Note: the PDK is modified. The flow below ran on ASAP7 with modified .lib files, in which the cells' delays, pin capacitances and power were randomly rescaled. The results are therefore not those of the original ASAP7. The other PDK files (.lef, .gds, wire RC) are unchanged.

$ cat src/rtl/pipeline_ctrl.sv
// rtl/pipeline_ctrl.sv - 5-stage pipeline sequencer: enables, load-use bubbles, branch flush, HLT drain.
// Optional performance counters are built when PIPE_PERF_EN is defined.
module pipeline_ctrl #(
  parameter int STAGES = 5,
  parameter int CNT_W  = 16
) (
  input  logic              clk,
  input  logic              rst_n,
  input  logic              start,
  input  logic              id_is_hlt,
  input  logic              id_use_a,
  input  logic [2:0]        id_src_a,
  input  logic              id_use_b,
  input  logic [2:0]        id_src_b,
  input  logic              ex_is_ld,
  input  logic [2:0]        ex_dst,
  input  logic              branch_taken,
  output logic              pc_en,
  output logic              if_id_en,
  output logic              if_id_flush,
  output logic              id_ex_bubble,
  output logic [STAGES-1:0] stage_valid,
  output logic              running,
  output logic              halted,
  output logic [CNT_W-1:0]  retired_cnt,
  output logic [CNT_W-1:0]  stall_cnt,
  output logic [CNT_W-1:0]  flush_cnt
);

  typedef enum logic [1:0] {S_IDLE, S_RUN, S_DRAIN, S_HALTED} state_t;

  state_t              r_state;
  state_t              w_state_next;
  logic [STAGES-1:0]   r_valid;
  logic [STAGES-1:0]   w_valid_next;
  logic                w_lu;
  logic                w_br;
  logic                w_hl;

  assign w_lu = ex_is_ld & r_valid[2] & r_valid[1] &
                ((id_use_a & (id_src_a == ex_dst)) | (id_use_b & (id_src_b == ex_dst)));
  assign w_br = branch_taken & r_valid[2];
  assign w_hl = id_is_hlt & r_valid[1];

  always_comb begin
    pc_en        = 1'b0;
    if_id_en     = 1'b0;
    if_id_flush  = 1'b0;
    id_ex_bubble = 1'b0;
    w_state_next = r_state;
    w_valid_next = '0;
    case (r_state)
      S_RUN, S_DRAIN: begin
        // Stages 3 and up always advance; low stages are overridden below.
        w_valid_next = {r_valid[STAGES-2:0], 1'b0};
        if (w_br) begin
          pc_en             = 1'b1;
          if_id_flush       = 1'b1;
          id_ex_bubble      = 1'b1;
          w_valid_next[2:0] = 3'b001;
          w_state_next      = S_RUN;
        end else if (r_state == S_DRAIN) begin
          if (w_valid_next[STAGES-1:1] == '0) w_state_next = S_HALTED;
        end else if (w_hl) begin
          if_id_flush     = 1'b1;
          w_valid_next[1] = 1'b0;
          w_state_next    = S_DRAIN;
        end else if (w_lu) begin
          id_ex_bubble      = 1'b1;
          w_valid_next[2]   = 1'b0;
          w_valid_next[1:0] = r_valid[1:0];
        end else begin
          pc_en           = 1'b1;
          if_id_en        = 1'b1;
          w_valid_next[0] = 1'b1;
        end
      end
      default: begin
        if (start) w_state_next = S_RUN;
      end
    endcase
  end

  always_ff @(posedge clk or negedge rst_n) begin
    if (!rst_n) begin
      r_state <= S_IDLE;
      r_valid <= '0;
    end else begin
      r_state <= w_state_next;
      r_valid <= w_valid_next;
    end
  end

  assign stage_valid = r_valid;
  assign running     = (r_state == S_RUN) || (r_state == S_DRAIN);
  assign halted      = (r_state == S_HALTED);

`ifdef PIPE_PERF_EN
  logic             w_stall_evt;
  logic             w_flush_evt;
  logic [CNT_W-1:0] r_retired_cnt;
  logic [CNT_W-1:0] r_stall_cnt;
  logic [CNT_W-1:0] r_flush_cnt;

  // A stall only counts when no branch or HLT outranks the hazard.
  assign w_stall_evt = (r_state == S_RUN) & w_lu & ~w_br & ~w_hl;
  assign w_flush_evt = running & w_br;

  always_ff @(posedge clk or negedge rst_n) begin
    if (!rst_n) begin
      r_retired_cnt <= '0;
      r_stall_cnt   <= '0;
      r_flush_cnt   <= '0;
    end else begin
      if (r_valid[STAGES-1] && (r_retired_cnt != '1)) r_retired_cnt <= r_retired_cnt + 1'b1;
      if (w_stall_evt && (r_stall_cnt != '1))         r_stall_cnt   <= r_stall_cnt + 1'b1;
      if (w_flush_evt && (r_flush_cnt != '1))         r_flush_cnt   <= r_flush_cnt + 1'b1;
    end
  end

  assign retired_cnt = r_retired_cnt;
  assign stall_cnt   = r_stall_cnt;
  assign flush_cnt   = r_flush_cnt;
`else
  assign retired_cnt = '0;
  assign stall_cnt   = '0;
  assign flush_cnt   = '0;
`endif

endmodule
$ cat config.mk
export PLATFORM = asap7
export DESIGN_NAME = pipeline_ctrl
export DESIGN_NICKNAME = d
export VERILOG_FILES = /design/src/rtl/pipeline_ctrl.sv
export SDC_FILE = /design/constraint.sdc
export NUM_CORES = 1
export LEC_CHECK = 0
export BUFFER_PORTS_ARGS = -buffer_cell BUFx2_ASAP7_75t_R
export CORE_UTILIZATION = 40
export CORNER = WC
export CTS_CLUSTER_DIAMETER = 10
export CTS_CLUSTER_SIZE = 24
export DETAILED_ROUTE_END_ITERATION = 10
export GPL_ROUTABILITY_DRIVEN = 0
export GPL_TIMING_DRIVEN = 0
export PLACE_DENSITY = 0.78
export RECOVER_POWER = 50
export SYNTH_ARGS = -nofsm -noshare
export SYNTH_HDL_FRONTEND = slang
export SYNTH_SLANG_ARGS = --single-unit
export WC_NLDM_LIB_FILES = /design/modified/asap7sc7p5t_AO_RVT_SS_nldm_211120.lib /design/modified/asap7sc7p5t_INVBUF_RVT_SS_nldm_220122.lib /design/modified/asap7sc7p5t_OA_RVT_SS_nldm_211120.lib /design/modified/asap7sc7p5t_SIMPLE_RVT_SS_nldm_211120.lib /design/modified/asap7sc7p5t_SEQ_RVT_SS_nldm_220123.lib
$ cat constraint.sdc
# times in ps, capacitances in fF
create_clock -name clk -period 560 [get_ports clk]
set_clock_uncertainty 5 [all_clocks]
set_input_delay 56 -clock clk [delete_from_list [all_inputs] [get_ports clk]]
set_output_delay 56 -clock clk [all_outputs]
set_load 2 [all_outputs]
$ cat asap7_excerpts/config.mk
# From asap7/config.mk (excerpt)
# A value set with ?= is a default, which the design's own settings replace.
export DONT_USE_CELLS          = *x1p*_ASAP7* *xp*_ASAP7*
export DONT_USE_CELLS          += SDF* ICG*
export PLACE_DENSITY ?= 0.60
export MIN_ROUTING_LAYER       ?= M2
export MIN_CLK_ROUTING_LAYER   ?= M4
export MAX_ROUTING_LAYER       ?= M7
$ cat asap7_excerpts/tech.lef
# From asap7/lef/asap7_tech_1x_201209.lef (excerpt)
LAYER M1
  TYPE ROUTING ;
  DIRECTION VERTICAL ;
  PITCH 0.036 ;
  WIDTH 0.018 ;
END M1
LAYER M2
  TYPE ROUTING ;
  DIRECTION HORIZONTAL ;
  WIDTH 0.018 ;
  PITCH 0.045 0.036 ;
END M2
LAYER M3
  TYPE ROUTING ;
  DIRECTION VERTICAL ;
  PITCH 0.036 ;
  WIDTH 0.018 ;
END M3
LAYER M4
  TYPE ROUTING ;
  DIRECTION HORIZONTAL ;
  PITCH 0.048 ;
  WIDTH 0.024 ;
END M4
LAYER M5
  TYPE ROUTING ;
  DIRECTION VERTICAL ;
  PITCH 0.048 ;
  WIDTH 0.024 ;
END M5
LAYER M6
  TYPE ROUTING ;
  DIRECTION HORIZONTAL ;
  PITCH 0.064 ;
  WIDTH 0.032 ;
END M6
LAYER M7
  TYPE ROUTING ;
  DIRECTION VERTICAL ;
  PITCH 0.064 ;
  WIDTH 0.032 ;
  TYPE ROUTING ;
  DIRECTION VERTICAL ;
END M7
# From asap7/lef/asap7sc7p5t_28_R_1x_220121a.lef (excerpt)
SITE asap7sc7p5t
  CLASS CORE ;
  SIZE 0.054 BY 0.270 ;
END asap7sc7p5t
$ cat asap7_excerpts/setRC.tcl
# From asap7/setRC.tcl (excerpt)
# Resistance in kohm and capacitance in fF, per um of wire. Final timing uses extracted values instead.
set_layer_rc -layer M2 -resistance 4.62311E-02 -capacitance 1.84542E-01
set_layer_rc -layer M3 -resistance 3.63251E-02 -capacitance 1.53955E-01
set_layer_rc -layer M4 -resistance 2.03083E-02 -capacitance 1.89434E-01
set_layer_rc -layer M5 -resistance 1.93005E-02 -capacitance 1.71593E-01
set_layer_rc -layer M6 -resistance 1.18619E-02 -capacitance 1.76146E-01
set_layer_rc -layer M7 -resistance 1.25311E-02 -capacitance 1.47030E-01
set_wire_rc -signal -resistance 3.23151E-02 -capacitance 1.73323E-01
set_wire_rc -clock -resistance 5.13971E-02 -capacitance 1.44549E-01
$ cat asap7_excerpts/modified/cells.lib
/* modified .lib: these are not the original PDK's values */
/* An excerpt, not the whole library; the values are the modified ones that the flow read. Cells:
   for some kinds of gate, the type with the most instances after synthesis of the first run. Some
   cells of the worst setup path after synthesis of the first run are included. Some of that path's
   arcs have their delay table, with only the index points near the path's slews and loads. Of an
   arc's conditions, only those that set its delay on the path are kept. The other tables are
   samples, cut to their first index points. Units and nominal conditions, the same in each file,
   are given once. Other cells, attributes and tables are omitted. */
/* /design/modified/asap7sc7p5t_AO_RVT_SS_nldm_211120.lib (modified) */
library (asap7sc7p5t_AO_RVT_SS_nldm_211120) {
  delay_model : table_lookup;
  capacitive_load_unit (1,ff);
  leakage_power_unit : "1pW";
  time_unit : "1ps";
  voltage_unit : "1V";
  nom_voltage : 0.63;
  lu_table_template (delay_template_7x7_x1) {
    variable_1 : input_net_transition;
    variable_2 : total_output_net_capacitance;
  }
  cell (AO21x1_ASAP7_75t_R) {
    area : 0.08748;
    leakage_power () {
      value : 1420.06;
    }
    pin (Y) {
      direction : output;
      function : "(A1 * A2) + (B)";
      max_capacitance : 46.08;
      timing () {
        related_pin : "A1";
        timing_sense : positive_unate;
        timing_type : combinational;
        cell_rise (delay_template_7x7_x1) {
          index_1 ("5, 10");
          index_2 ("0.72, 1.44");
          values ( \
            "19.8696, 24.0977", \
            "20.8864, 25.117" \
          );
        }
      }
    }
    pin (A1) {
      direction : input;
      capacitance : 0.792339;
    }
    pin (A2) {
      direction : input;
      capacitance : 0.813508;
    }
    pin (B) {
      direction : input;
      capacitance : 0.814877;
    }
  }
}
/* /design/modified/asap7sc7p5t_INVBUF_RVT_SS_nldm_220122.lib (modified) */
library (asap7sc7p5t_INVBUF_RVT_SS_nldm_211120) {
  lu_table_template (delay_template_7x7_x1) {
    variable_1 : input_net_transition;
    variable_2 : total_output_net_capacitance;
  }
  power_lut_template (power_template_7x7_x1) {
    variable_1 : input_transition_time;
    variable_2 : total_output_net_capacitance;
  }
  cell (BUFx2_ASAP7_75t_R) {
    area : 0.0729;
    leakage_power () {
      value : 1885.9;
    }
    pin (Y) {
      direction : output;
      function : "A";
      max_capacitance : 92.16;
      timing () {
        related_pin : "A";
        timing_sense : positive_unate;
        timing_type : combinational;
        cell_rise (delay_template_7x7_x1) {
          index_1 ("5, 10, 20");
          index_2 ("1.44, 2.88, 5.76");
          values ( \
            "19.0375, 23.1697, 30.705", \
            "20.5173, 24.668, 32.1257", \
            "23.3197, 27.4329, 34.9751" \
          );
        }
      }
      internal_power () {
        related_pin : "A";
        rise_power (power_template_7x7_x1) {
          index_1 ("5, 10, 20");
          index_2 ("1.44, 2.88");
          values ( \
            "0.183492, 0.191849", \
            "0.180955, 0.189032", \
            "0.175374, 0.182219" \
          );
        }
      }
    }
    pin (A) {
      direction : input;
      capacitance : 0.54702;
    }
  }
  cell (INVx1_ASAP7_75t_R) {
    area : 0.04374;
    leakage_power () {
      value : 608.156;
    }
    pin (Y) {
      direction : output;
      function : "!A";
      max_capacitance : 46.08;
    }
    pin (A) {
      direction : input;
      capacitance : 0.746608;
    }
  }
  cell (INVx3_ASAP7_75t_R) {
    area : 0.0729;
    pin (Y) {
      direction : output;
      function : "!A";
      max_capacitance : 92.16;
      timing () {
        related_pin : "A";
        timing_sense : negative_unate;
        timing_type : combinational;
        cell_rise (delay_template_7x7_x1) {
          index_1 ("20, 40, 80");
          index_2 ("2.88, 5.76, 11.52");
          values ( \
            "14.354, 19.7069, 30.5272", \
            "19.1571, 26.1585, 37.142", \
            "25.3734, 35.2623, 49.5811" \
          );
        }
      }
    }
    pin (A) {
      direction : input;
      capacitance : 2.1184;
    }
  }
}
/* /design/modified/asap7sc7p5t_OA_RVT_SS_nldm_211120.lib (modified) */
library (asap7sc7p5t_OA_RVT_SS_nldm_211120) {
  lu_table_template (delay_template_7x7_x1) {
    variable_1 : input_net_transition;
    variable_2 : total_output_net_capacitance;
  }
  cell (OA21x2_ASAP7_75t_R) {
    area : 0.10206;
    leakage_power () {
      value : 2271.07;
    }
    pin (Y) {
      direction : output;
      function : "(A1 * B) + (A2 * B)";
      max_capacitance : 92.16;
    }
    pin (A1) {
      direction : input;
      capacitance : 0.589956;
    }
    pin (A2) {
      direction : input;
      capacitance : 0.624363;
    }
    pin (B) {
      direction : input;
      capacitance : 0.611349;
    }
  }
  cell (OAI22x1_ASAP7_75t_R) {
    area : 0.1458;
    pin (Y) {
      direction : output;
      function : "(!A1 * !A2) + (!B1 * !B2)";
      max_capacitance : 46.08;
      timing () {
        related_pin : "B1";
        timing_sense : negative_unate;
        timing_type : combinational;
        when : "(A1 * A2 * !B2)";
        cell_rise (delay_template_7x7_x1) {
          index_1 ("10, 20");
          index_2 ("1.44, 2.88, 5.76");
          values ( \
            "22.338, 31.0675, 48.4563", \
            "24.7441, 33.5312, 50.9127" \
          );
        }
      }
    }
    pin (A1) {
      direction : input;
      capacitance : 1.13433;
    }
    pin (A2) {
      direction : input;
      capacitance : 1.29351;
    }
    pin (B1) {
      direction : input;
      capacitance : 1.0352;
    }
    pin (B2) {
      direction : input;
      capacitance : 1.19424;
    }
  }
}
/* /design/modified/asap7sc7p5t_SIMPLE_RVT_SS_nldm_211120.lib (modified) */
library (asap7sc7p5t_SIMPLE_RVT_SS_nldm_211120) {
  lu_table_template (delay_template_7x7_x1) {
    variable_1 : input_net_transition;
    variable_2 : total_output_net_capacitance;
  }
  power_lut_template (power_template_7x7_x1) {
    variable_1 : input_transition_time;
    variable_2 : total_output_net_capacitance;
  }
  cell (AND2x2_ASAP7_75t_R) {
    area : 0.08748;
    leakage_power () {
      value : 1919.69;
    }
    pin (Y) {
      direction : output;
      function : "(A * B)";
      max_capacitance : 92.16;
    }
    pin (A) {
      direction : input;
      capacitance : 0.59517;
    }
    pin (B) {
      direction : input;
      capacitance : 0.652216;
    }
  }
  cell (AND3x2_ASAP7_75t_R) {
    area : 0.10206;
    pin (Y) {
      direction : output;
      function : "(A * B * C)";
      max_capacitance : 92.16;
      timing () {
        related_pin : "A";
        timing_sense : positive_unate;
        timing_type : combinational;
        cell_rise (delay_template_7x7_x1) {
          index_1 ("10, 20, 40");
          index_2 ("1.44, 2.88");
          values ( \
            "39.034, 45.3932", \
            "41.6093, 47.9653", \
            "47.6975, 54.0408" \
          );
        }
      }
    }
    pin (A) {
      direction : input;
      capacitance : 0.72893;
    }
    pin (B) {
      direction : input;
      capacitance : 0.677611;
    }
    pin (C) {
      direction : input;
      capacitance : 0.721155;
    }
  }
  cell (NAND2x1_ASAP7_75t_R) {
    area : 0.08748;
    leakage_power () {
      value : 907.711;
    }
    pin (Y) {
      direction : output;
      function : "(!A) + (!B)";
      max_capacitance : 46.08;
      timing () {
        related_pin : "A";
        timing_sense : negative_unate;
        timing_type : combinational;
        cell_rise (delay_template_7x7_x1) {
          index_1 ("5, 10");
          index_2 ("0.72, 1.44");
          values ( \
            "18.2664, 24.0584", \
            "20.2728, 26.1146" \
          );
        }
      }
    }
    pin (A) {
      direction : input;
      capacitance : 0.980393;
    }
    pin (B) {
      direction : input;
      capacitance : 0.979911;
    }
  }
  cell (NOR2x1_ASAP7_75t_R) {
    area : 0.08748;
    leakage_power () {
      value : 906.195;
    }
    pin (Y) {
      direction : output;
      function : "(!A * !B)";
      max_capacitance : 46.08;
      timing () {
        related_pin : "A";
        timing_sense : negative_unate;
        timing_type : combinational;
        cell_rise (delay_template_7x7_x1) {
          index_1 ("5, 10");
          index_2 ("0.72, 1.44, 2.88");
          values ( \
            "13.5264, 18.037, 26.9597", \
            "15.1095, 19.6536, 28.613" \
          );
        }
      }
    }
    pin (A) {
      direction : input;
      capacitance : 1.29748;
    }
    pin (B) {
      direction : input;
      capacitance : 1.3188;
    }
  }
  cell (OR4x1_ASAP7_75t_R) {
    area : 0.10206;
    leakage_power () {
      value : 981.303;
    }
    pin (Y) {
      direction : output;
      function : "(A) + (B) + (C) + (D)";
      max_capacitance : 46.08;
      timing () {
        related_pin : "A";
        timing_sense : positive_unate;
        timing_type : combinational;
        cell_rise (delay_template_7x7_x1) {
          index_1 ("5, 10");
          index_2 ("0.72, 1.44");
          values ( \
            "12.7599, 15.99", \
            "14.0003, 17.231" \
          );
        }
      }
    }
    pin (A) {
      direction : input;
      capacitance : 0.642626;
    }
    pin (B) {
      direction : input;
      capacitance : 0.591461;
    }
    pin (C) {
      direction : input;
      capacitance : 0.586789;
    }
    pin (D) {
      direction : input;
      capacitance : 0.608937;
    }
  }
  cell (TIEHIx1_ASAP7_75t_R) {
    area : 0.04374;
    leakage_power () {
      value : 1.01567;
    }
    pin (H) {
      direction : output;
      function : "1";
    }
  }
  cell (XNOR2x2_ASAP7_75t_R) {
    area : 0.16038;
    leakage_power () {
      value : 2230.37;
    }
    pin (Y) {
      direction : output;
      function : "(A * B) + (!A * !B)";
      max_capacitance : 92.16;
      timing () {
        related_pin : "A";
        timing_sense : positive_unate;
        timing_type : combinational;
        when : "B";
        cell_rise (delay_template_7x7_x1) {
          index_1 ("5, 10");
          index_2 ("1.44, 2.88");
          values ( \
            "24.1694, 28.6299", \
            "25.1725, 29.6345" \
          );
        }
      }
      internal_power () {
        related_pin : "B";
        when : "!A";
        rise_power (power_template_7x7_x1) {
          index_1 ("5, 10, 20");
          index_2 ("1.44, 2.88");
          values ( \
            "0.451655, 0.458099", \
            "0.447522, 0.45383", \
            "0.443445, 0.44979" \
          );
        }
      }
    }
    pin (A) {
      direction : input;
      capacitance : 0.902191;
    }
    pin (B) {
      direction : input;
      capacitance : 0.858791;
    }
  }
}
/* /design/modified/asap7sc7p5t_SEQ_RVT_SS_nldm_220123.lib (modified) */
library (asap7sc7p5t_SEQ_RVT_SS_nldm_220123) {
  lu_table_template (delay_template_7x7) {
    variable_1 : input_net_transition;
    variable_2 : total_output_net_capacitance;
  }
  power_lut_template (passive_power_template_7x1) {
    variable_1 : input_transition_time;
  }
  cell (DFFASRHQNx1_ASAP7_75t_R) {
    area : 0.37908;
    leakage_power () {
      value : 3804.17;
    }
    pin (QN) {
      direction : output;
      function : "IQN";
      max_capacitance : 46.08;
      timing () {
        related_pin : "CLK";
        timing_sense : non_unate;
        timing_type : rising_edge;
        cell_fall (delay_template_7x7) {
          index_1 ("5, 10");
          index_2 ("2.88, 5.76, 11.52");
          values ( \
            "110.128, 131.911, 166.537", \
            "112.095, 133.863, 168.527" \
          );
        }
      }
    }
    pin (CLK) {
      direction : input;
      capacitance : 0.460021;
      internal_power () {
        when : "(!D * !RESETN * !SETN * !QN)";
        rise_power (passive_power_template_7x1) {
          index_1 ("5, 10, 20");
          values ( \
            "0.282316, 0.280226, 0.276914" \
          );
        }
      }
    }
    pin (D) {
      direction : input;
      capacitance : 0.55948;
    }
    pin (RESETN) {
      direction : input;
      capacitance : 0.746267;
    }
    pin (SETN) {
      direction : input;
      capacitance : 1.08799;
    }
    ff (IQN,IQNN) {
      clear : "!SETN";
      clocked_on : "CLK";
      next_state : "!D";
      preset : "!RESETN";
    }
  }
}
(results with the modified .lib)
# Use of the excerpt's cells after synthesis of the first run
[synth_cells_by_type]
columns = ["cell", "n", "total_area_um2"]
rows = [
  ["BUFx2", 48, 3.499],
  ["DFFASRHQNx1", 7, 2.654],
  ["INVx1", 7, 0.306],
  ["XNOR2x2", 6, 0.962],
  ["OA21x2", 6, 0.612],
  ["AND2x2", 4, 0.350],
  ["NAND2x1", 4, 0.350],
  ["NOR2x1", 4, 0.350],
  ["OAI22x1", 2, 0.292],
  ["AO21x1", 2, 0.175],
  ["AND3x2", 1, 0.102],
  ["OR4x1", 1, 0.102],
  ["INVx3", 1, 0.073],
  ["TIEHIx1", 1, 0.044],
  ["other types (11)", 19, 1.939],
  ["all cells", 113, 11.810],
]

# Cell delays on the worst setup path before layout of the first run
# Ideal clock, no wire load.
[synth_launch]
kind = "register -> output"
launch_clock_arrival_ps = 0.0
[synth_path_arcs]
columns = ["cell", "arc", "edge_in_out", "input_transition_ps", "fanout", "load_cap_fF", "cell_delay_ps", "out_arrival_ps"]
rows = [
  ["DFFASRHQNx1", "CLK->QN", "rise->fall", 0.0, 3, 3.93, 116.1, 116.1],
  ["INVx3", "A->Y", "fall->rise", 74.1, 4, 5.21, 32.1, 148.3],
  ["AND3x2", "A->Y", "rise->rise", 38.7, 2, 1.95, 49.6, 197.8],
  ["OAI21x1", "B->Y", "rise->fall", 25.5, 4, 2.54, 25.0, 222.8],
  ["OA21x2", "A2->Y", "fall->fall", 31.5, 1, 1.03, 40.2, 263.0],
  ["OAI22x1", "B1->Y", "fall->rise", 15.2, 1, 2.00, 27.0, 290.0],
]
[synth_path_end]
arrival_ps = 290.0
required_time_ps = 499.0
setup_slack_ps = 209.0

(results with the modified .lib)
==> impl_metrics.csv, run 1 <==
group,metric,value,unit
final_layout,design_area,17.5,um^2
yosys,synth_warnings,1,
route,vias,965,
floorplan,die_area,55.2,um^2
timing,period_share,76.6,%
yosys,yosysSeqAreaShare,22.5,%
place,placed_cells,231,
global_route,grt_max_degree,11,
route,wl_per_cell,1.07,um
route,ant_nets,0,
place,io_buffers,27,
route,post-route-drc-count,0,
route,viasPerCell,4.09,
yosys,yosys.area.top_type,"BUFx2",
floorplan,initial_utilization,42.6,%
place,post-dp-hpwl,243,um
critical_path,crit_path_end_kind,"output port",
power_and_ir_drop,power_density,7610,nW/um^2
global_route,gr-total-overflow,0,
yosys,synth_area_leaders,"BUFx2 (30%), DFFASRHQNx1 (22%), XNOR2x2 (8.1%)",
global_route,grt_pass1_wl,418,um
status,status,"complete, no violations",
yosys,synth-seq-cells,7,
timing,setup_tns,0,ps
final_layout,nNetsFinal,216,
yosys,syn_inst,113,
floorplan,coreArea,27.7,um^2
yosys,async_flop_share,100,%
global_route,grt_pass1_vias,1000,
floorplan,top_level_ports,76,
timing,finalSetupViolations,0,
floorplan,die_h,7.43,um
place,dpl_cell_area,17.2,um^2
final_layout,drive_gt1_share,55.6,%
clocking,cts_root_buf,"BUFx2",
clocking,cts_sinks,7,
timing,min_period,429,ps
critical_path,worstPathMaxFanout,4,
route,first_iter_violations,9,
final_layout,num_antenna_cells,0,
yosys,yosysMostFrequentCell,"BUFx2",
final_layout,fin_util,63.3,%
timing,maxSlewViolCount,0,
timing,fmax,2330,MHz
yosys,syn_area,11.8,um^2
critical_path,cp-start-kind,"register",
yosys,avgSynthCellArea,0.105,um^2
floorplan,fp.dieW,7.43,um
route,first_pass_iters,2,
critical_path,reg2reg_depth,5,
floorplan,row_count,19,
clocking,insertion_delay,41,ps
critical_path,critPathKind,"register to output port",
power_and_ir_drop,peakVddDrop,3880,uV
clocking,cts_made_buffers,3,
timing,rsz0062_at_grt,"no",
timing,worstMarginPinSlew,94.0,ps
yosys,synth.top_cell.area_share,29.6,%
route,wirelength,253,um
worst_hold_path,hold_class,"input port to async pin",
yosys,synth-main-ff-cell,"DFFASRHQNx1",
final_layout,area_growth,48.5,%
timing,hold_viol,0,
clocking,ctsHtreeMaxLevel,1,
clocking,cts_tree,"done",
critical_path,cp.required,499,ps
yosys,synth.distinct_cells,25,
timing,max-slew-margin-rel,70.6,%
power_and_ir_drop,leakage,216,nW
clocking,clkSlewWorstSetupHoldPaths,17,ps
final_layout,fin_cells,236,
clocking,clockBufferDepth,2,
global_route,grtUsageTotal,5.67,%
job,cap_viol_max_count,0,
yosys,ys_top_cells_by_count,"BUFx2 (48), DFFASRHQNx1 (7), INVx1 (7)",
critical_path,arrival,368,ps
==> per-layer routing <==
| metal | up-vias | track usage (%) | wire, um | part of all wire [%] |
|---|---|---|---|---|
| M7 | - | 0 | 0 | 0 |
| M6 | 0 | 0 | 0 | 0 |
| M4 | 38 | 4.49 | 41 | 16 |
| M2 | 414 | 9.96 | 79 | 31 |
| M1 | 428 | - | - | - |
| M3 | 85 | 10.2 | 106 | 42 |
| M5 | 0 | 3.55 | 26 | 10 |
==> per-stage QoR <==
step / hold WS (ps) / power [mW] / setup WS [ps]
2_1_floorplan: 21.1 / 0.103 / 209
6_report: 15.2 / 0.134 / 131
5_1_grt: 14.8 / 0.138 / 120
3_5_place_dp: 43.4 / 0.123 / 180
3_3_place_gp: 43.3 / 0.122 / 182
4_1_cts: 15.1 / 0.135 / 132
==> kinds of logic (layout without fill, tap and decap cells) <==
| group | Yosys count | after routing | share of synthesized area [%] |
|---|---|---|---|
| buffers and inverters | 60 | 92 | 35.3 |
| AND/OR/NAND/NOR | 21 | 21 | 17.2 |
| AO/OA/AOI/OAI | 17 | 17 | 16.2 |
| flip-flops | 7 | 7 | 22.5 |
| XOR/XNOR | 6 | 6 | 8.15 |
| other | 2 | 55 | 0.741 |
==> critical path: stages (launching register included) <==
cell	delay [ps]
DFFASRHQNx1	128
INVx3	30
AND3x2	50
OAI21x1	27
OA21x2	42
OAI22x1	19
BUFx2	29
==> sequential cells by signal (all words and copies together) (netlist names) <==
name,cells
r_state,2
stage_valid,5
==> where the power goes <==
part	internal [mW]	leakage, nW	switching, mW
Clock	0.00751	3.77	0.00403
Sequential	0.0246	14.9	0.00316
Combinational	0.0495	198	0.0444
==> path summary, 6_finish.rpt <==
| check | end | from | slack [ps] |
|---|---|---|---|
| min | stage_valid[0] | rst_n | 15 |
| min reg2reg | stage_valid[4] | stage_valid[3] | 94 |
| max | id_ex_bubble | stage_valid[2] | 131 |
| max in group asynchronous | r_state[1] | rst_n | 520 |
| min in group clk | r_state[0] | start | 54 |
| max reg2reg | stage_valid[1] | stage_valid[2] | 216 |
==> what timing repair did <==
| action | 4_1_cts | 5_1_grt |
|---|---|---|
| gates resized for setup | 0 | 0 |
| hold buffers | 1 | 0 |
| endpoints found under the hold margin | 7 | 0 |
| setup buffers | 0 | 0 |
==> layout by cell type (no fill, tap or decap) <==
cell type / netlist / routed
AOI22x1: 1 / 1
BUFx3: 2 / 1
OAI22x1: 2 / 2
AO21x1: 2 / 2
OR4x1: 1 / 1
NAND2x1: 4 / 4
TIEHIx1: 1 / 7
OA21x2: 6 / 6
AND2x2: 4 / 4
INVx1: 7 / 8
AND3x2: 1 / 1
NOR2x1: 4 / 4
OA211x2: 4 / 4
NAND2x2: 1 / 1
XNOR2x2: 6 / 6
OAI21x1: 1 / 1
AO21x2: 1 / 1
INVx2: 2 / 1
INVx3: 1 / 1
AND4x2: 3 / 3
TIELOx1: 1 / 48
AND3x1: 2 / 2
DFFASRHQNx1: 7 / 7
AND4x1: 1 / 1
BUFx2: 48 / 81
==> area by class of cell <==
| class | count | area (um^2) |
|---|---|---|
| inverters | 10 | 0.481 |
| plain buffers | 50 | 3.66 |
| repair buffers | 28 | 2.04 |
| well taps | 38 | 1.11 |
| tie cells | 55 | 2.41 |
| clock buffers | 4 | 0.292 |
| multi-input cells | 44 | 4.90 |
| flip-flops and latches | 7 | 2.65 |
| fillers | 175 | 10.2 |
Note: power is estimated with default switching activity, not from simulation.
==> run 2: changes to the inputs <==
--- a/config.mk
+++ b/config.mk
@@ -5,15 +5,16 @@
 export SDC_FILE = /design/constraint.sdc
 export NUM_CORES = 1
 export LEC_CHECK = 0
+export ABC_AREA = 1
 export BUFFER_PORTS_ARGS = -buffer_cell BUFx2_ASAP7_75t_R
-export CORE_UTILIZATION = 40
+export CORE_UTILIZATION = 38
 export CORNER = WC
 export CTS_CLUSTER_DIAMETER = 10
 export CTS_CLUSTER_SIZE = 24
 export DETAILED_ROUTE_END_ITERATION = 10
 export GPL_ROUTABILITY_DRIVEN = 0
 export GPL_TIMING_DRIVEN = 0
-export PLACE_DENSITY = 0.78
+export PLACE_DENSITY = 0.76
 export RECOVER_POWER = 50
 export SYNTH_ARGS = -nofsm -noshare
 export SYNTH_HDL_FRONTEND = slang
==> constraint.sdc (replaced) <==
# times in ps, capacitances in fF
create_clock -name clk -period 340 [get_ports clk]
set_clock_uncertainty 5 [all_clocks]
set_input_delay 34 -clock clk [delete_from_list [all_inputs] [get_ports clk]]
set_output_delay 34 -clock clk [all_outputs]
set_load 2 [all_outputs]
(results with the modified .lib)
==> run 2 against run 1 <==
  * The run now ends with setup timing unresolved
  * Design area rose by 18%
  * Wire length down 0.40%
  * Critical path depth grew 1
  * Worst setup slack got worse by 160 ps
  * Power rose by 120%
  * Synthesized area up 8.6%
  * Register-to-register slack got worse by 220 ps
  * Worst hold slack got worse by 5.4 ps
  * Sequential power rose by 59%
  * Clock power up 66%
  * Non-clock buffer count is 20 higher
==> impl_metrics.csv, run 2 <==
group,metric,value,unit
status,status,"complete, but fails checks",
status,violations,"setup timing",
final_layout,num_antenna_cells,0,
yosys,async_flop_share,100,%
power_and_ir_drop,power_density,14400,nW/um^2
final_layout,fin_util,63.1,%
timing,setup_ws,-33.5,ps
yosys,yosys.area.top_type,"BUFx2",
power_and_ir_drop,peakVddDrop,10700,uV
power_and_ir_drop,p_sw,0.111,mW
clocking,insertion_delay,41,ps
critical_path,cp-start-kind,"register",
global_route,grt_pass1_wl,425,um
job,cap_viol_max_count,0,
yosys,yosysSeqAreaShare,20.7,%
clocking,cts_tree,"done",
floorplan,coreArea,32.8,um^2
clocking,ctsHtreeMaxLevel,1,
floorplan,die_h,7.81,um
yosys,synth.top_cell.area_share,27.3,%
floorplan,row_count,21,
yosys,syn_inst,123,
route,viasPerCell,4.19,
route,ant_nets,0,
route,wl_per_cell,0.930,um
route,first_pass_iters,1,
critical_path,path_cells,"BUFx12 -> NAND2x2 -> AND2x6 -> AOI21x1 -> OAI21x1 -> INVx1 -> BUFx3",
yosys,synth-seq-cells,7,
critical_path,critPathKind,"register to output port",
final_layout,final_common_cell,"BUFx2",
yosys,syn_area,12.8,um^2
clocking,cts_sinks,7,
floorplan,die_area,61.0,um^2
route,wl_m2,67,um
yosys,avgSynthCellArea,0.104,um^2
clocking,cts_root_buf,"BUFx2",
yosys,synth_warnings,1,
timing,worstMarginPinSlew,79.9,ps
yosys,ys_top_cells_by_count,"BUFx2 (48), INVx1 (12), OR2x2 (8)",
clocking,clockBufferDepth,2,
critical_path,worstPathMaxFanout,4,
place,post-dp-hpwl,220,um
route,route.m4.wl,44,um
clocking,cts_made_buffers,3,
global_route,gr-total-overflow,0,
floorplan,fp.dieW,7.81,um
timing,finalSetupViolations,6,
place,io_buffers,27,
final_layout,nNetsFinal,247,
timing,min_period,373,ps
route,wirelength,252,um
critical_path,crit_family,"flip-flops",
yosys,synth.distinct_cells,25,
critical_path,max_stage_delay,98,ps
timing,rsz0062_at_grt,"yes",
route,m3WireLength,108,um
critical_path,cp.required,301,ps
clocking,clkSlewWorstSetupHoldPaths,17,ps
floorplan,initial_utilization,39.2,%
route,first_iter_violations,0,
critical_path,cp_num_buf_inv,3,
yosys,yosysMostFrequentCell,"BUFx2",
power_and_ir_drop,switching_share,37.2,%
power_and_ir_drop,pwr-share-clk,6.4,%
floorplan,top_level_ports,76,
global_route,grtUsageTotal,5.49,%
final_layout,area_growth,61.1,%
global_route,grt_pass1_vias,1134,
critical_path,crit_path_end_kind,"output port",
timing,hold_viol,0,
final_layout,nFillCells,202,
final_layout,drive_gt1_share,58.1,%
timing,fmax,2680,MHz
yosys,synth_area_leaders,"BUFx2 (27%), DFFASRHQNx1 (21%), XOR2x2 (7.5%)",
worst_hold_path,hold_class,"input port to async pin",
critical_path,arrival,334,ps
final_layout,final_cell_mix,"BUFx2 (90), TIELOx1 (48), INVx1 (11), BUFx3 (9), OR2x2 (8)",
power_and_ir_drop,leakage,278,nW
timing,maxSlewViolCount,0,
power_and_ir_drop,p_int,0.186,mW
route,post-route-drc-count,0,
place,dpl_cell_area,18.3,um^2
final_layout,multi_input_area,5.48,um^2
global_route,grt_max_degree,8,
final_layout,design_area,20.7,um^2
route,vias,1135,
power_and_ir_drop,power_frac_comb,78.7,%
timing,max-slew-margin-rel,75.0,%
power_and_ir_drop,power_frac_seq,14.9,%
timing,period_share,110,%
final_layout,ff_latch_area,2.65,um^2
yosys,synth-main-ff-cell,"DFFASRHQNx1",
critical_path,cp_slowest_cell,"DFFASRHQNx1",
final_layout,largest_register_ffs,5,
[run 2: cell types whose count changed in the layout (fill, tap and decap cells not counted), moves of 4 or more]
| cell | before | now |
|---|---|---|
| NAND2x1 | 4 | 0 |
| BUFx2 | 81 | 90 |
| AOI21x1 | 0 | 4 |
| OA21x2 | 6 | 1 |
| BUFx3 | 1 | 9 |
| OA211x2 | 4 | 0 |
| OR2x2 | 0 | 8 |
| XNOR2x2 | 6 | 0 |
| OAI21x1 | 1 | 6 |
| XOR2x2 | 0 | 6 |
| OR3x1 | 0 | 4 |
[run 2: layout make-up]
cell class                 count  area share (%)
inverter                      16            4.44
tie                           55            11.6
sequential                     7            12.8
multi-input combinational     49            26.5
buffer                        49            18.1
tap                           42            5.92
clock buffer                   4            1.41
timing repair buffer          49            19.2
[run 2: final timing paths]
path,start,to,slack [ps],depth (start not counted)
worst max-delay path,r_state[0],pc_en,-33,7
worst min-delay path,rst_n,stage_valid[4],10,3
worst max register to register,r_state[0],r_state[1],-0.3,9
worst min register to register,stage_valid[3],stage_valid[4],94,1
max in group asynchronous,rst_n,stage_valid[2],304,3
min in group clk,start,r_state[1],26,4
[run 2: what timing repair did]
item,in CTS,in global routing
setup buffers,18,2
hold endpoints to repair,7,0
hold buffers,2,0
pin swaps,7,5
resized for setup,10,4
setup endpoints to repair,9,7
[run 2: per-layer routing]
metal  GRT usage [%]  vias to the layer above  share of wire, %
M6                 0                        0                 0
M5              3.67                        0                13
M1                 -                      480                 -
M4              5.63                       45                17
M2              7.86                      518                27
M7                 0                        -                 0
M3              10.4                       92                43
[run 2: tightest hold or removal path: stages]
cell   delay [ps]
BUFx2          15
BUFx2          17
BUFx2          29
[run 2: cell families after synthesis]
kind of cell / synth area share [%]
buffers and inverters: 36.4
and+or+nand+nor: 23.5
AOI/OAI and AO/OA: 11.3
DFF: 20.7
xor gates and xnor gates: 7.50
other: 0.682
[run 2: power by group through the flow]
stage,logic [mW],clock network (mW),registers (mW)
floorplan,0.141,0,0.0496
global placement,0.171,0,0.0509
detailed placement,0.172,0,0.0509
CTS,0.221,0.0194,0.0443
global route,0.243,0.0203,0.0447
finish,0.234,0.0191,0.0443
[run 2: stage by stage]
| step | TNS [ps] | setup slack [ps] | std cells | hold slack, ps | power, mW |
|---|---|---|---|---|---|
| finish | -106 | -33.5 | 271 | 9.81 | 0.298 |
| global placement | -139 | -40.8 | 245 | 21.3 | 0.222 |
| CTS | -90.1 | -32.5 | 269 | 9.73 | 0.285 |
| global route | -168 | -43.6 | 271 | 8.76 | 0.308 |
| floorplan | -40.0 | -16.1 | 176 | -0.943 | 0.191 |
| detailed placement | -139 | -40.6 | 245 | 21.3 | 0.222 |
==> run 3: changes to the inputs <==
--- a/config.mk
+++ b/config.mk
@@ -7,13 +7,15 @@
 export LEC_CHECK = 0
 export ABC_AREA = 1
 export BUFFER_PORTS_ARGS = -buffer_cell BUFx2_ASAP7_75t_R
-export CORE_UTILIZATION = 38
+export CORE_UTILIZATION = 40
 export CORNER = WC
 export CTS_CLUSTER_DIAMETER = 10
 export CTS_CLUSTER_SIZE = 24
 export DETAILED_ROUTE_END_ITERATION = 10
 export GPL_ROUTABILITY_DRIVEN = 0
 export GPL_TIMING_DRIVEN = 0
+export HOLD_SLACK_MARGIN = 15.0
+export MAX_ROUTING_LAYER = M5
 export PLACE_DENSITY = 0.76
 export RECOVER_POWER = 50
 export SYNTH_ARGS = -nofsm -noshare
==> constraint.sdc (replaced) <==
# times in ps, capacitances in fF
create_clock -name clk -period 470 [get_ports clk]
set_clock_uncertainty 5 [all_clocks]
set_input_delay 47 -clock clk [delete_from_list [all_inputs] [get_ports clk]]
set_output_delay 47 -clock clk [all_outputs]
set_load 2 [all_outputs]
(results with the modified .lib)
==> run 3 against run 2 <==
  * The flow now finishes without violations
  * Power down 41%
  * Register-to-register slack gained 100 ps
  * Cell count fell by 8.1%
  * Via count down 10%
  * Global-route usage increased by 1.1 points
  * First-iteration DRC count up 27
  * Clock power down 27%
  * Wire length fell by 4.4%
  * Flip-flop and latch count did not move
  * Utilization fell by 1.4 points
==> impl_metrics.csv, run 3 (synthesized netlist as in run 2, its figures left out) <==
group,metric,value,unit
clocking,cts_tree,"done",
floorplan,coreArea,30.3,um^2
timing,setup_ws,28.6,ps
route,wl_per_cell,0.968,um
global_route,grt_max_degree,8,
place,io_buffers,27,
clocking,cts_sinks,7,
critical_path,cp-start-kind,"register",
timing,hold_viol,0,
final_layout,ff_latch_area,2.65,um^2
final_layout,final_common_cell,"BUFx2",
clocking,cts_setup_buffers,0,
timing,rsz0062_at_grt,"no",
critical_path,cp_num_buf_inv,3,
place,pre_cts_ws,75.9,ps
final_layout,fin_cells,249,
critical_path,arrival,389,ps
power_and_ir_drop,power_density,9330,nW/um^2
place,placed_cells,243,
place,post-dp-hpwl,233,um
route,post-route-drc-count,0,
critical_path,max_stage_delay,140,ps
floorplan,row_count,20,
route,m3WireLength,93,um
final_layout,drive_gt1_share,53.1,%
final_layout,num_antenna_cells,0,
critical_path,reg2reg_depth,7,
critical_path,r2r_slack,102,ps
timing,worstMarginPinSlew,127,ps
global_route,grt_pass1_vias,1000,
job,cap_viol_max_count,0,
timing,setup_tns,0,ps
route,wirelength,241,um
final_layout,largest_register_ffs,5,
critical_path,cp.required,418,ps
final_layout,area_growth,45.9,%
timing,maxSlewViolCount,0,
critical_path,critPathKind,"register to output port",
critical_path,crit_path_end_kind,"output port",
timing,min_period,441,ps
route,wl_m2,79,um
route,ant_nets,0,
floorplan,die_h,7.66,um
critical_path,timing.rr.start,"r_state[1]",
clocking,cts_root_buf,"BUFx2",
power_and_ir_drop,peakVddDrop,7310,uV
floorplan,initial_utilization,42.3,%
timing,max-slew-margin-rel,60.3,%
critical_path,cp.depth,7,
timing,period_share,93.9,%
global_route,grtUsageTotal,6.57,%
critical_path,cp_slowest_cell,"DFFASRHQNx1",
floorplan,top_level_ports,76,
timing,finalSetupViolations,0,
final_layout,final_cell_mix,"BUFx2 (81), TIELOx1 (48), INVx1 (12), OR2x2 (8)",
final_layout,multi_input_area,5.42,um^2
clocking,cts_made_buffers,3,
final_layout,nFillCells,188,
floorplan,die_area,58.7,um^2
critical_path,crit_family,"flip-flops",
clocking,ctsHtreeMaxLevel,1,
critical_path,path_cells,"INVx4 -> NAND2x2 -> AND2x6 -> AOI21x1 -> OAI21x1 -> INVx1 -> BUFx2",
clocking,clockBufferDepth,2,
floorplan,fp.dieW,7.66,um
critical_path,worstPathMaxFanout,5,
status,status,"complete, no violations",
clocking,clkSlewWorstSetupHoldPaths,18,ps
route,viasPerCell,4.08,
global_route,gr-total-overflow,0,
route,route.m4.wl,38,um
power_and_ir_drop,fin_total_pwr,0.175,mW
timing,fmax,2270,MHz
power_and_ir_drop,leakage,239,nW
worst_hold_path,hold_class,"input port to async pin",
final_layout,nNetsFinal,227,
route,first_pass_iters,2,
global_route,grt_pass1_wl,387,um
clocking,insertion_delay,42,ps
critical_path,timing.rr.end,"r_state[1]",
route,first_iter_violations,27,
timing,hold_ws,22.6,ps
route,vias,1017,
-- run 3: layer usage --
metal	global-route usage, %	share of wire, %
M2	9.24	33
M6	-	0
M5	3.10	12
M7	-	0
M4	3.46	16
M3	9.27	39
-- run 3: metrics by stage --
| step | cell area (um^2) | utilization, % |
|---|---|---|
| after floorplan | 15.1 | - |
| after global placement | 18.3 | 60.3 |
| after detailed placement | 18.3 | 60.3 |
| after CTS | 18.7 | 61.7 |
| after global routing | 18.7 | 61.7 |
| final | 18.7 | 61.7 |
-- run 3: area by class of cell --
class                   count  area share, %
tie cells                  55           12.9
well taps                  40           6.23
inverters                  16           4.83
repair buffers             29           11.3
clock buffers               4           1.56
multi-input cells          49           29.0
flip-flops and latches      7           14.2
plain buffers              49           20.1
-- run 3: worst max path at each step --
stage,start,end,slack [ps]
after floorplan,r_state[1],pc_en,109
after global placement,r_state[1],pc_en,78
after detailed placement,r_state[1],pc_en,76
after CTS,r_state[1],pc_en,25
after global routing,r_state[1],pc_en,13
final,r_state[1],pc_en,29
-- run 3: power breakdown --
| group | switching, mW | total [mW] | internal [mW] |
|---|---|---|---|
| clock network | 0.00502 | 0.0140 | 0.00896 |
| logic | 0.0588 | 0.124 | 0.0652 |
| registers | 0.00893 | 0.0364 | 0.0274 |
-- run 3: what timing repair did --
action | 4_1_cts | 5_1_grt
endpoints found under the hold margin | 7 | 0
resized for setup | 0 | 0
hold buffers | 2 | 0
-- run 3: tightest hold or removal path, delay by kind of cell --
family | cells | cell delay (ps)
buffers and inverters | 3 | 62
